[src/rtl/mc_config_loader.sv]
// Parses HEADER + 12 payload bytes + XOR checksum into shadow registers and commits them to the outputs one cycle
// after a good checksum, with a one-cycle core_start/frame_ok pulse; in_ready drops only in that commit cycle.
module mc_config_loader #(
  parameter int          WIDTH   = 10,
  parameter logic [7:0]  HEADER  = 8'hA5,
  parameter int          TIMEOUT = 1000
) (
  input  logic             clk,
  input  logic             rst,
  input  logic [7:0]       in_data,
  input  logic             in_valid,
  output logic             in_ready,
  output logic [WIDTH-1:0] num_of_iterations,
  output logic [WIDTH-1:0] seed_1,
  output logic [WIDTH-1:0] seed_2,
  output logic [WIDTH:0]   seed_3,
  output logic [WIDTH-1:0] a,
  output logic [WIDTH-1:0] b,
  output logic             core_start,
  output logic             frame_ok,
  output logic             frame_err
);

  localparam int TW = $clog2(TIMEOUT + 1);

  typedef enum logic [1:0] {S_IDLE, S_PAYLOAD, S_CHECK, S_APPLY} state_t;

  state_t           r_state;
  logic [3:0]       r_cnt;
  logic [7:0]       r_xor;
  logic [TW-1:0]    r_idle;
  logic [11:0][7:0] r_shadow;
  logic             r_in_ready;
  logic [WIDTH-1:0] r_iter;
  logic [WIDTH-1:0] r_seed_1;
  logic [WIDTH-1:0] r_seed_2;
  logic [WIDTH:0]   r_seed_3;
  logic [WIDTH-1:0] r_a;
  logic [WIDTH-1:0] r_b;
  logic             r_core_start;
  logic             r_frame_ok;
  logic             r_frame_err;

  logic             w_xfer;
  logic             w_in_frame;
  logic [TW-1:0]    w_idle_nxt;
  logic             w_timeout;
  logic [15:0]      w_f0, w_f1, w_f2, w_f3, w_f4, w_f5;

  assign w_xfer     = in_valid & r_in_ready;
  assign w_in_frame = (r_state == S_PAYLOAD) || (r_state == S_CHECK);
  // Saturating idle count; the frame aborts on the edge where it would reach TIMEOUT.
  assign w_idle_nxt = (r_idle == TW'(TIMEOUT)) ? r_idle : r_idle + TW'(1);
  assign w_timeout  = w_in_frame && !w_xfer && (w_idle_nxt == TW'(TIMEOUT));

  // Fields are carried LSB byte first.
  assign w_f0 = {r_shadow[1],  r_shadow[0]};
  assign w_f1 = {r_shadow[3],  r_shadow[2]};
  assign w_f2 = {r_shadow[5],  r_shadow[4]};
  assign w_f3 = {r_shadow[7],  r_shadow[6]};
  assign w_f4 = {r_shadow[9],  r_shadow[8]};
  assign w_f5 = {r_shadow[11], r_shadow[10]};

  always_ff @(posedge clk) begin
    if (rst) begin
      r_state      <= S_IDLE;
      r_cnt        <= '0;
      r_xor        <= '0;
      r_idle       <= '0;
      r_shadow     <= '0;
      r_in_ready   <= 1'b1;
      r_iter       <= '0;
      r_seed_1     <= '0;
      r_seed_2     <= '0;
      r_seed_3     <= '0;
      r_a          <= '0;
      r_b          <= '0;
      r_core_start <= 1'b0;
      r_frame_ok   <= 1'b0;
      r_frame_err  <= 1'b0;
    end else begin
      r_core_start <= 1'b0;
      r_frame_ok   <= 1'b0;
      r_frame_err  <= 1'b0;
      case (r_state)
        S_IDLE: begin
          if (w_xfer && (in_data == HEADER)) begin
            r_state <= S_PAYLOAD;
            r_cnt   <= '0;
            r_xor   <= '0;
            r_idle  <= '0;
          end
        end
        S_PAYLOAD: begin
          if (w_xfer) begin
            r_shadow[r_cnt] <= in_data;
            r_xor           <= r_xor ^ in_data;
            r_idle          <= '0;
            if (r_cnt == 4'd11) begin
              r_state <= S_CHECK;
            end else begin
              r_cnt <= r_cnt + 4'd1;
            end
          end else if (w_timeout) begin
            r_state     <= S_IDLE;
            r_frame_err <= 1'b1;
            r_shadow    <= '0;
            r_idle      <= '0;
          end else begin
            r_idle <= w_idle_nxt;
          end
        end
        S_CHECK: begin
          if (w_xfer) begin
            r_idle <= '0;
            if (in_data == r_xor) begin
              r_state    <= S_APPLY;
              r_in_ready <= 1'b0;
            end else begin
              r_state     <= S_IDLE;
              r_frame_err <= 1'b1;
              r_shadow    <= '0;
            end
          end else if (w_timeout) begin
            r_state     <= S_IDLE;
            r_frame_err <= 1'b1;
            r_shadow    <= '0;
            r_idle      <= '0;
          end else begin
            r_idle <= w_idle_nxt;
          end
        end
        S_APPLY: begin
          r_iter       <= w_f0[WIDTH-1:0];
          r_seed_1     <= w_f1[WIDTH-1:0];
          r_seed_2     <= w_f2[WIDTH-1:0];
          r_seed_3     <= w_f3[WIDTH:0];
          r_a          <= w_f4[WIDTH-1:0];
          r_b          <= w_f5[WIDTH-1:0];
          r_core_start <= 1'b1;
          r_frame_ok   <= 1'b1;
          r_in_ready   <= 1'b1;
          r_state      <= S_IDLE;
        end
        default: begin
          r_state    <= S_IDLE;
          r_in_ready <= 1'b1;
        end
      endcase
    end
  end

  assign in_ready          = r_in_ready;
  assign num_of_iterations = r_iter;
  assign seed_1            = r_seed_1;
  assign seed_2            = r_seed_2;
  assign seed_3            = r_seed_3;
  assign a                 = r_a;
  assign b                 = r_b;
  assign core_start        = r_core_start;
  assign frame_ok          = r_frame_ok;
  assign frame_err         = r_frame_err;

endmodule

[config.mk]
export PLATFORM = ihp-sg13g2
export DESIGN_NAME = mc_config_loader
export DESIGN_NICKNAME = d
export VERILOG_FILES = /design/src/rtl/mc_config_loader.sv
export SDC_FILE = /design/constraint.sdc
export NUM_CORES = 1
export LEC_CHECK = 0
export BUFFER_PORTS_ARGS = -buffer_cell sg13g2_buf_2
export CORE_ASPECT_RATIO = 1.4
export CORE_UTILIZATION = 25
export DETAILED_ROUTE_END_ITERATION = 8
export PLACE_DENSITY_LB_ADDON = 0.12
export SETUP_SLACK_MARGIN = 0.2
export SLEW_MARGIN = 30
export SYNTH_ARGS = -nofsm -noshare
export SYNTH_HDL_FRONTEND = slang
export SYNTH_SLANG_ARGS = --single-unit
[constraint.sdc]
create_clock -name clk -period 1.85 [get_ports clk]
set_input_delay 0.37 -clock clk [delete_from_list [all_inputs] [get_ports clk]]
set_output_delay 0.37 -clock clk [all_outputs]
set_load 0.01 [all_outputs]
==> results of run 1 <==
==> worst max path at each step <==
stage	to	slack, ps
after floorplan	r_shadow[0]	420
after global placement	r_idle[5]	4
after detailed placement	r_idle[9]	6
after CTS	r_shadow[82]	210
after global routing	r_shadow[48]	160
final	r_shadow[48]	300
==> synth_stat cells, types with 8 or more instances <==
master	count
inv_1	36
o21ai_1	87
a21o_1	8
nand3_1	33
a21oi_1	96
nand2b_1	21
nor3_1	8
nand3b_1	8
dfrbpq_1	149
buf_4	8
nor2_1	29
and2_1	13
nand2_1	198
nor2b_1	9
buf_8	11
buf_1	42
==> cells by family after synthesis <==
kind of cell,count (synthesis),share of synthesized area
other,1,0.000552
AOI/OAI and AO/OA,198,0.141
and+or+nand+nor,347,0.218
buffers and inverters,105,0.0757
xor gates and xnor gates,9,0.00993
DFF,149,0.555
==> power by group <==
| group | internal, mW | switching (mW) |
|---|---|---|
| sequential | 4.36 | 0.000177 |
| clock | 2.58 | 1.15 |
| combinational | 0.0362 | 0.119 |
==> critical path: cells and delay by family (launching register included) <==
family | cells | cell delay (ps)
AOI/OAI and AO/OA | 4 | 410
buffers and inverters | 4 | 460
DFF | 1 | 200
and+or+nand+nor | 2 | 340
==> per-stage QoR <==
step	setup slack, ps	utilization	power, mW
2_1_floorplan	416	-	4.51
3_3_place_gp	3.92	0.283	4.55
3_5_place_dp	6.40	0.283	4.55
4_1_cts	208	0.313	8.34
5_1_grt	161	0.317	8.55
6_report	304	0.317	8.26
==> registers in the layout (all words and copies together) (netlist names) <==
register,cells
r_xor,8
a,10
in_ready,1
frame_err,1
r_cnt,4
b,10
seed_2,10
frame_ok,1
r_state,2
seed_3,11
seed_1,10
r_idle,10
r_shadow,61
num_of_iterations,10
==> per-layer routing <==
layer / vias up / GRT usage / wire length (µm)
Metal1: 3243 / - / -
Metal2: 2618 / 0.141 / 16100
Metal3: 66 / 0.0838 / 11700
Metal4: 0 / 0 / 439
Metal5: - / 0 / 0
==> layout make-up <==
class | instances | area, µm²
Fill cell | 3495 | 35500
Sequential cell | 149 | 7310
Multi-Input combinational cell | 554 | 4860
Clock buffer | 49 | 1500
Timing Repair Buffer | 163 | 1430
Tie cell | 149 | 1080
Inverter | 36 | 196
Clock inverter | 11 | 59.9
==> placed cells by master, fill, tap and decap left out, types with 5 or more instances in the layout <==
cell type / count
nand2_1: 197
nand2b_1: 21
and2_1: 13
nor2_1: 28
buf_1: 74
a21o_1: 8
buf_2: 81
a21oi_1: 96
dfrbpq_1: 143
nand3b_1: 8
and4_1: 5
buf_8: 38
buf_16: 16
nor2b_1: 9
nand4_1: 7
xor2_1: 7
dfrbpq_2: 6
o21ai_1: 87
nor3_1: 8
tiehi: 149
nand3_1: 33
inv_1: 47
==> timing repair <==
item                       CTS  global route
setup endpoints to repair    0            75
setup buffers                0            14
gates resized for setup      0            10
==> key figures, run 1 <==
Yosys
  – Post-synth top area share: 0.555
  – Count of state elements after synthesis: 149
  – Sequential-to-total area share from yosys stat: 0.555
  – Largest cells by area after synthesis: dfrbpq_1, nand2_1, a21oi_1
  – Mapped Area: 0.0132 mm²
  – Post-synth cell types: 37
  – Area leader, netlist: dfrbpq_1
  – Mean Syn Cell Area: 16.3 µm²
  – Main synth FF type: dfrbpq_1
  – Synth Instances: 809
  – Ys Warns: 1

Job
  – Max cap viols: 0

Detailed routing
  – Final routed DRC violation total: 0
  – Via count: 5927
  – Drt pass-1 iters: 4
  – Routed len/inst: 25.4 µm
  – Via/cell ratio: 5.33
  – Antenna Violating Nets Remaining: 0
  – 1st-iter DRT viols: 314
  – Final wirelength: 28200 µm

Power and ir drop
  – Worst IR drop on VDD: 16000 µV
  – Power per cell area: 502 mW/mm²
  – Leak: 2280 nW

Min path
  – WHS Endpoint: r_shadow[18]
  – Hold Crit Class: in2reg
  – Hold Crit Start: in_data[2]
  – Hold path depth: 3

Critical path
  – Slowest-stage cell, CP: dfrbpq_2
  – FF-to-FF path depth: 10
  – CP required: 2110 ps
  – R2R Path Start: r_idle[7]
  – Critical Path Start: r_idle[7]
  – Crit-path max FO: 8
  – R2r endpoint: r_shadow[48]
  – Largest stage delay, worst path: 200 ps
  – WS Path Type: reg2reg
  – R2R setup slack: 300 ps
  – CP endpoint kind: register
  – CP arrival: 1800 ps
  – Setup crit start kind: register
  – Crit-path cells: and4_1 -> nand3_1 -> a221oi_1 -> buf_2 -> a22oi_1 -> buf_4 -> buf_1 -> o21ai_1 -> buf_4 -> o21ai_1

GRT
  – First-pass GRT wire length: 43500 µm
  – Initial antenna violation count: 0
  – Total GRT Usage: 0.0549
  – Gr ovfl total: 0
  – Largest net degree at the start of global routing: 17
  – Vias in the first global route: 6337

Place
  – Placement Cell Area: 0.0147 mm²
  – Dpl hpwl: 21700 µm
  – Dpl cells: 1037
  – IO Port Bufs: 75
  – Placer Congestion: 0.453

Clock network
  – Num CTS Buffers: 49
  – Root buffer cell: buf_8
  – Total clock sinks: 149
  – Clock transition at path regs: 30 ps
  – Clock latency on the worst-skew pair: 390 ps
  – CTS Hold Bufs: 0
  – TritonCTS clock tree: built
  – CTS Buffer Depth: 3
  – Depth of the CTS H-tree: 5

Final layout
  – Layout cell share with drive strength beyond 1: 0.140
  – Post-route insts no fill: 1111
  – Diode count: 0
  – Final non-filler cell area: 0.0164 mm²
  – Synthesis-to-finish area growth: 25.0%
  – Layout Nets: 1113

Floorplanning
  – Die Ht: 306 µm
  – # IOs: 76
  – Core area: 0.0519 mm²
  – N_taps: 0
  – Row count: 71
  – Total die area: 0.0701 mm²
  – Die width: 229 µm
  – Starting Density: 0.253

Timing
  – Fin Clk Skew: 31.1 ps
  – Hold WS: 195 ps
  – Fin Setup TNS: 0 ps
  – Final Max Slew Viols: 0
  – Slew @ Worst Pin: 318 ps
  – Fin. Hold Viols: 0
  – Max Freq: 647 MHz
  – RSZ-0062 raised after global routing: true
  – # setup viols final: 0
  – Rel. slew slack: 0.873
  – Final period util: 0.836
  – Shortest period the worst path allows: 1550 ps
  – Max-fanout violation count: 1

Outcome
  – Failing checks: max-fanout violations
  – Status: finished, violations left
No activity file was read; power rests on OpenSTA's default activity.
==> run 2, diff against run 1 <==
- ABC_AREA: default -> 1
- clock period: 1.85 -> 1.5 ns (I/O delays scaled with it)
==> key figures, run 2 <==
Clock network
  – TritonCTS clock tree: built
  – CTS Hold Bufs: 0
  – Clock latency on the worst-skew pair: 370 ps
  – Depth of the CTS H-tree: 5
  – CTS Buffer Depth: 3
  – Root buffer cell: buf_8
  – Num CTS Buffers: 49
  – Total clock sinks: 149
  – Clock transition at path regs: 30 ps

Critical path
  – CP required: 1740 ps
  – Slowest-stage cell, CP: dfrbpq_2
  – CP endpoint kind: register
  – R2R Path Start: r_idle[0]
  – CP bufs+invs: 3
  – Crit-path max FO: 8
  – Largest stage delay, worst path: 180 ps
  – Most frequent cell on the critical path: nand2_2
  – Setup crit start kind: register
  – Critical Path Start: r_idle[0]
  – Crit-path cells: nand3_1 -> nor2_2 -> nand4_1 -> buf_2 -> nand2_2 -> nand3_1 -> nand2_2 -> buf_8 -> nand2_2 -> buf_8 -> nand2_2 -> a21oi_2
  – CP delay by family, top: simple AND/OR/NAND/NOR gates
  – WS Path Type: reg2reg
  – CP arrival: 1650 ps

Min path
  – Hold Crit Class: in2reg
  – Hold Crit Start: rst

Floorplanning
  – Die Ht: 301 µm
  – Starting Density: 0.252
  – Die width: 225 µm
  – Total die area: 0.0678 mm²
  – # IOs: 76
  – N_taps: 0
  – Core area: 0.0502 mm²
  – Row count: 70

Timing
  – Slew @ Worst Pin: 268 ps
  – Fin Clk Skew: 5.20 ps
  – Min setup slack post-route: 90.2 ps
  – # setup viols final: 0
  – Max-fanout violation count: 1
  – Final period util: 0.940
  – RSZ-0062 raised after global routing: true
  – Max Freq: 709 MHz
  – Final Max Slew Viols: 0
  – Rel. slew slack: 0.893
  – Fin. Hold Viols: 0
  – Shortest period the worst path allows: 1410 ps
  – Hold WS: 128 ps

Final layout
  – Leading cell type in the layout, fill and taps excluded: nand2_1
  – Post-Route Utilization: 0.346
  – Layout cell share with drive strength beyond 1: 0.264
  – Synthesis-to-finish area growth: 37.1%
  – Layout Nets: 1182
  – Post-route insts no fill: 1180
  – Max reg flops: 61
  – Most frequent cells in the layout: nand2_1, tiehi, dfrbpq_1, inv_1, buf_2
  – Diode count: 0
  – Most flops, register: r_shadow

Detailed routing
  – Via/cell ratio: 4.90
  – Via count: 5780
  – Metal2 WL: 14900 µm
  – Wire length on Metal4: 93 µm
  – Drt pass-1 iters: 4
  – Final routed DRC violation total: 0
  – Routed len/inst: 22.6 µm
  – 1st-iter DRT viols: 169
  – Final wirelength: 26700 µm
  – Antenna Violating Nets Remaining: 0
  – Routed wl Metal3: 11600 µm

Yosys
  – Commonest cells post-synth: nand2_1, dfrbpq_1, inv_1
  – Post-synth cell types: 25
  – Synth Instances: 813
  – Largest cells by area after synthesis: dfrbpq_1, nand2_1, o21ai_1
  – Sequential-to-total area share from yosys stat: 0.577
  – Ys Warns: 1
  – Most common cell in the netlist: nand2_1
  – Count of state elements after synthesis: 149
  – Mean Syn Cell Area: 15.6 µm²
  – Area leader, netlist: dfrbpq_1
  – Post-synth top area share: 0.577
  – Main synth FF type: dfrbpq_1
  – Mapped Area: 0.0126 mm²

Power and ir drop
  – Worst IR drop on VDD: 17400 µV
  – Power per cell area: 608 mW/mm²
  – Leak: 2120 nW
  – Overall power: 10.5 mW

GRT
  – First-pass GRT wire length: 41100 µm
  – Gr ovfl total: 0
  – Vias in the first global route: 6235
  – Largest net degree at the start of global routing: 17
  – Total GRT Usage: 0.0536
  – Initial antenna violation count: 0

Place
  – Placer Congestion: 0.466
  – IO Port Bufs: 75
  – Dpl hpwl: 19800 µm
  – DP Worst Slack: 16.7 ps
  – Dpl cells: 1095

Outcome
  – Status: finished, violations left
  – Failing checks: max-fanout violations

Job
  – Max cap viols: 0
-- run 2: changes by cell type after synthesis, moves of 10 or more --
cell and delta:
nand2_1 +14, nand2b_1 -18, nor2_1 +22, a21oi_1 -23, and2_1 -13, nand3_1 -21, inv_1 +62, nor3_1 +22
nand2_2 +17, buf_8 -10
-- run 2: through the flow --
stage,setup TNS [ps],cell area (µm²)
finish,0,17300
global route,-1270,17300
CTS,0,16700
detailed placement,0,15000
global placement,0,15000
floorplan,0,13700
-- run 2: repair_timing --
item                       in CTS  in global routing
cloned                          0                  0
pin swaps                       9                 25
hold endpoints to repair        0                  0
setup endpoints to repair      80                 86
setup buffers                   6                 19
resized for setup              11                102
-- run 2: cell families after synthesis --
kind of cell | synth area share
flip-flops | 0.577
AO/OA/AOI/OAI | 0.119
XOR/XNOR | 0.0138
other | 0.000574
AND/OR/NAND/NOR | 0.221
buffers and inverters | 0.0687
-- run 2: power breakdown --
group	internal [mW]	total [mW]	switching, mW
logic	0.180	0.489	0.309
clock network	3.18	4.60	1.42
registers	5.44	5.46	0.0208
total	8.80	10.5	1.75
-- run 2: cell type report --
type / instances / area [µm²]
fillers: 3375 / 32800
flip-flops and latches: 149 / 7310
clock buffers: 49 / 1500
clock inverters: 11 / 59.9
repair buffers: 198 / 1910
tie cells: 149 / 1080
inverters: 101 / 555
multi-input cells: 523 / 4920
-- run 2: worst paths after layout --
check                                            end  slack [ps]  cells after the start
worst max register to register          r_shadow[67]          90                     12
worst max-delay path                    r_shadow[67]          90                     12
worst min register to register  num_of_iterations[4]         290                      2
worst min-delay path                        r_xor[6]         130                      2
-- run 2: routing by layer --
metal,up-vias,part of all wire,track usage
Metal4,0,0.0035,0
Metal5,-,0,0
Metal3,20,0.44,0.0862
Metal1,3299,-,-
Metal2,2461,0.56,0.133
-- run 2: worst reg2reg max path: stages (launching register included) --
cell and delay (ps):
dfrbpq_2 180, nand3_1 150, nor2_2 130, nand4_1 120
buf_2 120, nand2_2 40, nand3_1 110, nand2_2 100
buf_8 100, nand2_2 50, buf_8 100, nand2_2 40
a21oi_2 50
==> run 3, diff against run 2 <==
- CORE_UTILIZATION: 25 -> 50
==> key figures, run 3 (synthesis results as in run 2) <==
Outcome
  – Status: finished, violations left
  – Failing checks: max-fanout violations

Power and ir drop
  – Switching pwr: 1.72 mW
  – Logic pwr share: 0.044
  – Worst IR drop on VDD: 9560 µV
  – Switching share of power: 0.164
  – Power per cell area: 610 mW/mm²
  – Part of the power in registers: 0.520
  – Clk pwr share: 0.436
  – Int Power: 8.79 mW
  – Leak: 577 nW

Min path
  – Hold Crit Class: in2reg

Critical path
  – CP endpoint kind: register
  – Setup crit start kind: register
  – CP required: 1740 ps
  – Crit-path max FO: 8
  – CP arrival: 1670 ps
  – WS Path Type: reg2reg

Final layout
  – Area of the multi-input gates: 0.00488 mm²
  – Most flops, register: r_shadow
  – Layout Nets: 1183
  – Synthesis-to-finish area growth: 36.2%
  – Diode count: 0
  – Leading cell type in the layout, fill and taps excluded: nand2_1
  – Register area: 0.00731 mm²
  – Final non-filler cell area: 0.0172 mm²
  – Fill cells: 1198
  – Max reg flops: 61
  – Post-Route Utilization: 0.694
  – Most frequent cells in the layout: nand2_1, tiehi, dfrbpq_1, inv_1, buf_2
  – Layout cell share with drive strength beyond 1: 0.254

Clock network
  – Root buffer cell: buf_8
  – CTS Buffer Depth: 3
  – Num CTS Buffers: 49
  – Clock latency on the worst-skew pair: 370 ps
  – Clock transition at path regs: 30 ps
  – Total clock sinks: 149
  – CTS Hold Bufs: 0
  – Depth of the CTS H-tree: 5
  – TritonCTS clock tree: built

Place
  – Placement Cell Area: 0.0148 mm²
  – Dpl hpwl: 17600 µm
  – IO Port Bufs: 75
  – DP Worst Slack: -50.7 ps
  – Placer Congestion: 0.506

Detailed routing
  – 1st-iter DRT viols: 258
  – Drt pass-1 iters: 5
  – Final wirelength: 24900 µm
  – Via count: 6099
  – Antenna Violating Nets Remaining: 0
  – Routed len/inst: 21.0 µm
  – Via/cell ratio: 5.16
  – Final routed DRC violation total: 0

Timing
  – Max Freq: 699 MHz
  – Fin Clk Skew: 7.61 ps
  – Shortest period the worst path allows: 1430 ps
  – Final Max Slew Viols: 0
  – Final period util: 0.954
  – # setup viols final: 0
  – Max-fanout violation count: 1
  – Slew @ Worst Pin: 275 ps
  – RSZ-0062 raised after global routing: true
  – Rel. slew slack: 0.890
  – Min setup slack post-route: 68.5 ps
  – Fin. Hold Viols: 0

GRT
  – Grt Metal4 use: 0.00195
  – Initial antenna violation count: 0
  – Vias in the first global route: 5935
  – Gr ovfl total: 0
  – First-pass GRT wire length: 38200 µm
  – Total GRT Usage: 0.0883
  – Largest net degree at the start of global routing: 17
  – Metal3 usage: 0.122
  – Metal2 Track Usage GR: 0.244
  – Global routing's busiest layer: Metal2

Floorplanning
  – Total die area: 0.0378 mm²
  – Starting Density: 0.510
  – Core area: 0.0248 mm²
  – N_taps: 0
  – Row count: 49
  – # IOs: 76
  – Die width: 169 µm
  – Die Ht: 223 µm

Job
  – Max cap viols: 0
==> run 3: changes by cell type in the layout (fill, tap and decap cells not counted), sizes merged <==
cell / previous run / this run
buf: 247 / 249
==> run 3: repair_timing <==
| item | CTS | global route |
|---|---|---|
| setup buffers | 23 | 18 |
| pin swaps | 7 | 23 |
| setup endpoints to repair | 67 | 89 |
| resized for setup | 36 | 78 |
==> run 3: worst paths after layout <==
check,from,endpoint,slack [ps],cells after the start
worst min-delay path,rst,in_ready,210,3
worst min register to register,r_shadow[64],a[0],290,2
worst max-delay path,r_idle[1],r_shadow[69],70,13
worst max register to register,r_idle[1],r_shadow[69],70,13
==> run 3: layout make-up <==
| class | instances | share of cell area |
|---|---|---|
| clock buffer | 50 | 0.0877 |
| clock inverter | 11 | 0.00348 |
| inverter | 101 | 0.0323 |
| multi-input combinational | 523 | 0.284 |
| sequential | 149 | 0.424 |
| tie | 149 | 0.0628 |
| timing repair buffer | 199 | 0.106 |
==> run 3: power by group through the flow <==
stage | Sequential (mW) | Combinational [mW] | Clock [mW]
2_1_floorplan | 5.50 | 0.262 | 0
3_3_place_gp | 5.51 | 0.365 | 0
3_5_place_dp | 5.51 | 0.368 | 0
4_1_cts | 5.46 | 0.406 | 4.62
5_1_grt | 5.47 | 0.517 | 4.82
6_report | 5.47 | 0.464 | 4.58
==> run 3: layer usage <==
| metal | vias up | wire length, µm |
|---|---|---|
| Metal5 | - | 26 |
| Metal4 | 2 | 1090 |
| Metal3 | 157 | 9460 |
| Metal2 | 2644 | 14300 |
| Metal1 | 3296 | - |
==> run 3: critical path, stage by stage (launching register included) <==
cell and delay, ps:
dfrbpq_2 190, buf_2 80, xor2_1 100, nor2_1 60, nand2_1 60, nor2_2 60
nand2_2 60, nor2_2 70, nand3_1 120, nand2_2 120, buf_8 100, nand2_2 130
nand2_2 80, a21oi_2 60
==> run 3: stage by stage <==
step / hold WS [ps] / power (mW) / TNS (ps) / std cells
floorplan: 268 / 5.76 / 0 / 961
global placement: 277 / 5.87 / 0 / 1080
detailed placement: 283 / 5.88 / -267 / 1080
CTS: 172 / 10.5 / 0 / 1164
global route: 210 / 10.8 / -16.4 / 1182
finish: 215 / 10.5 / 0 / 1182
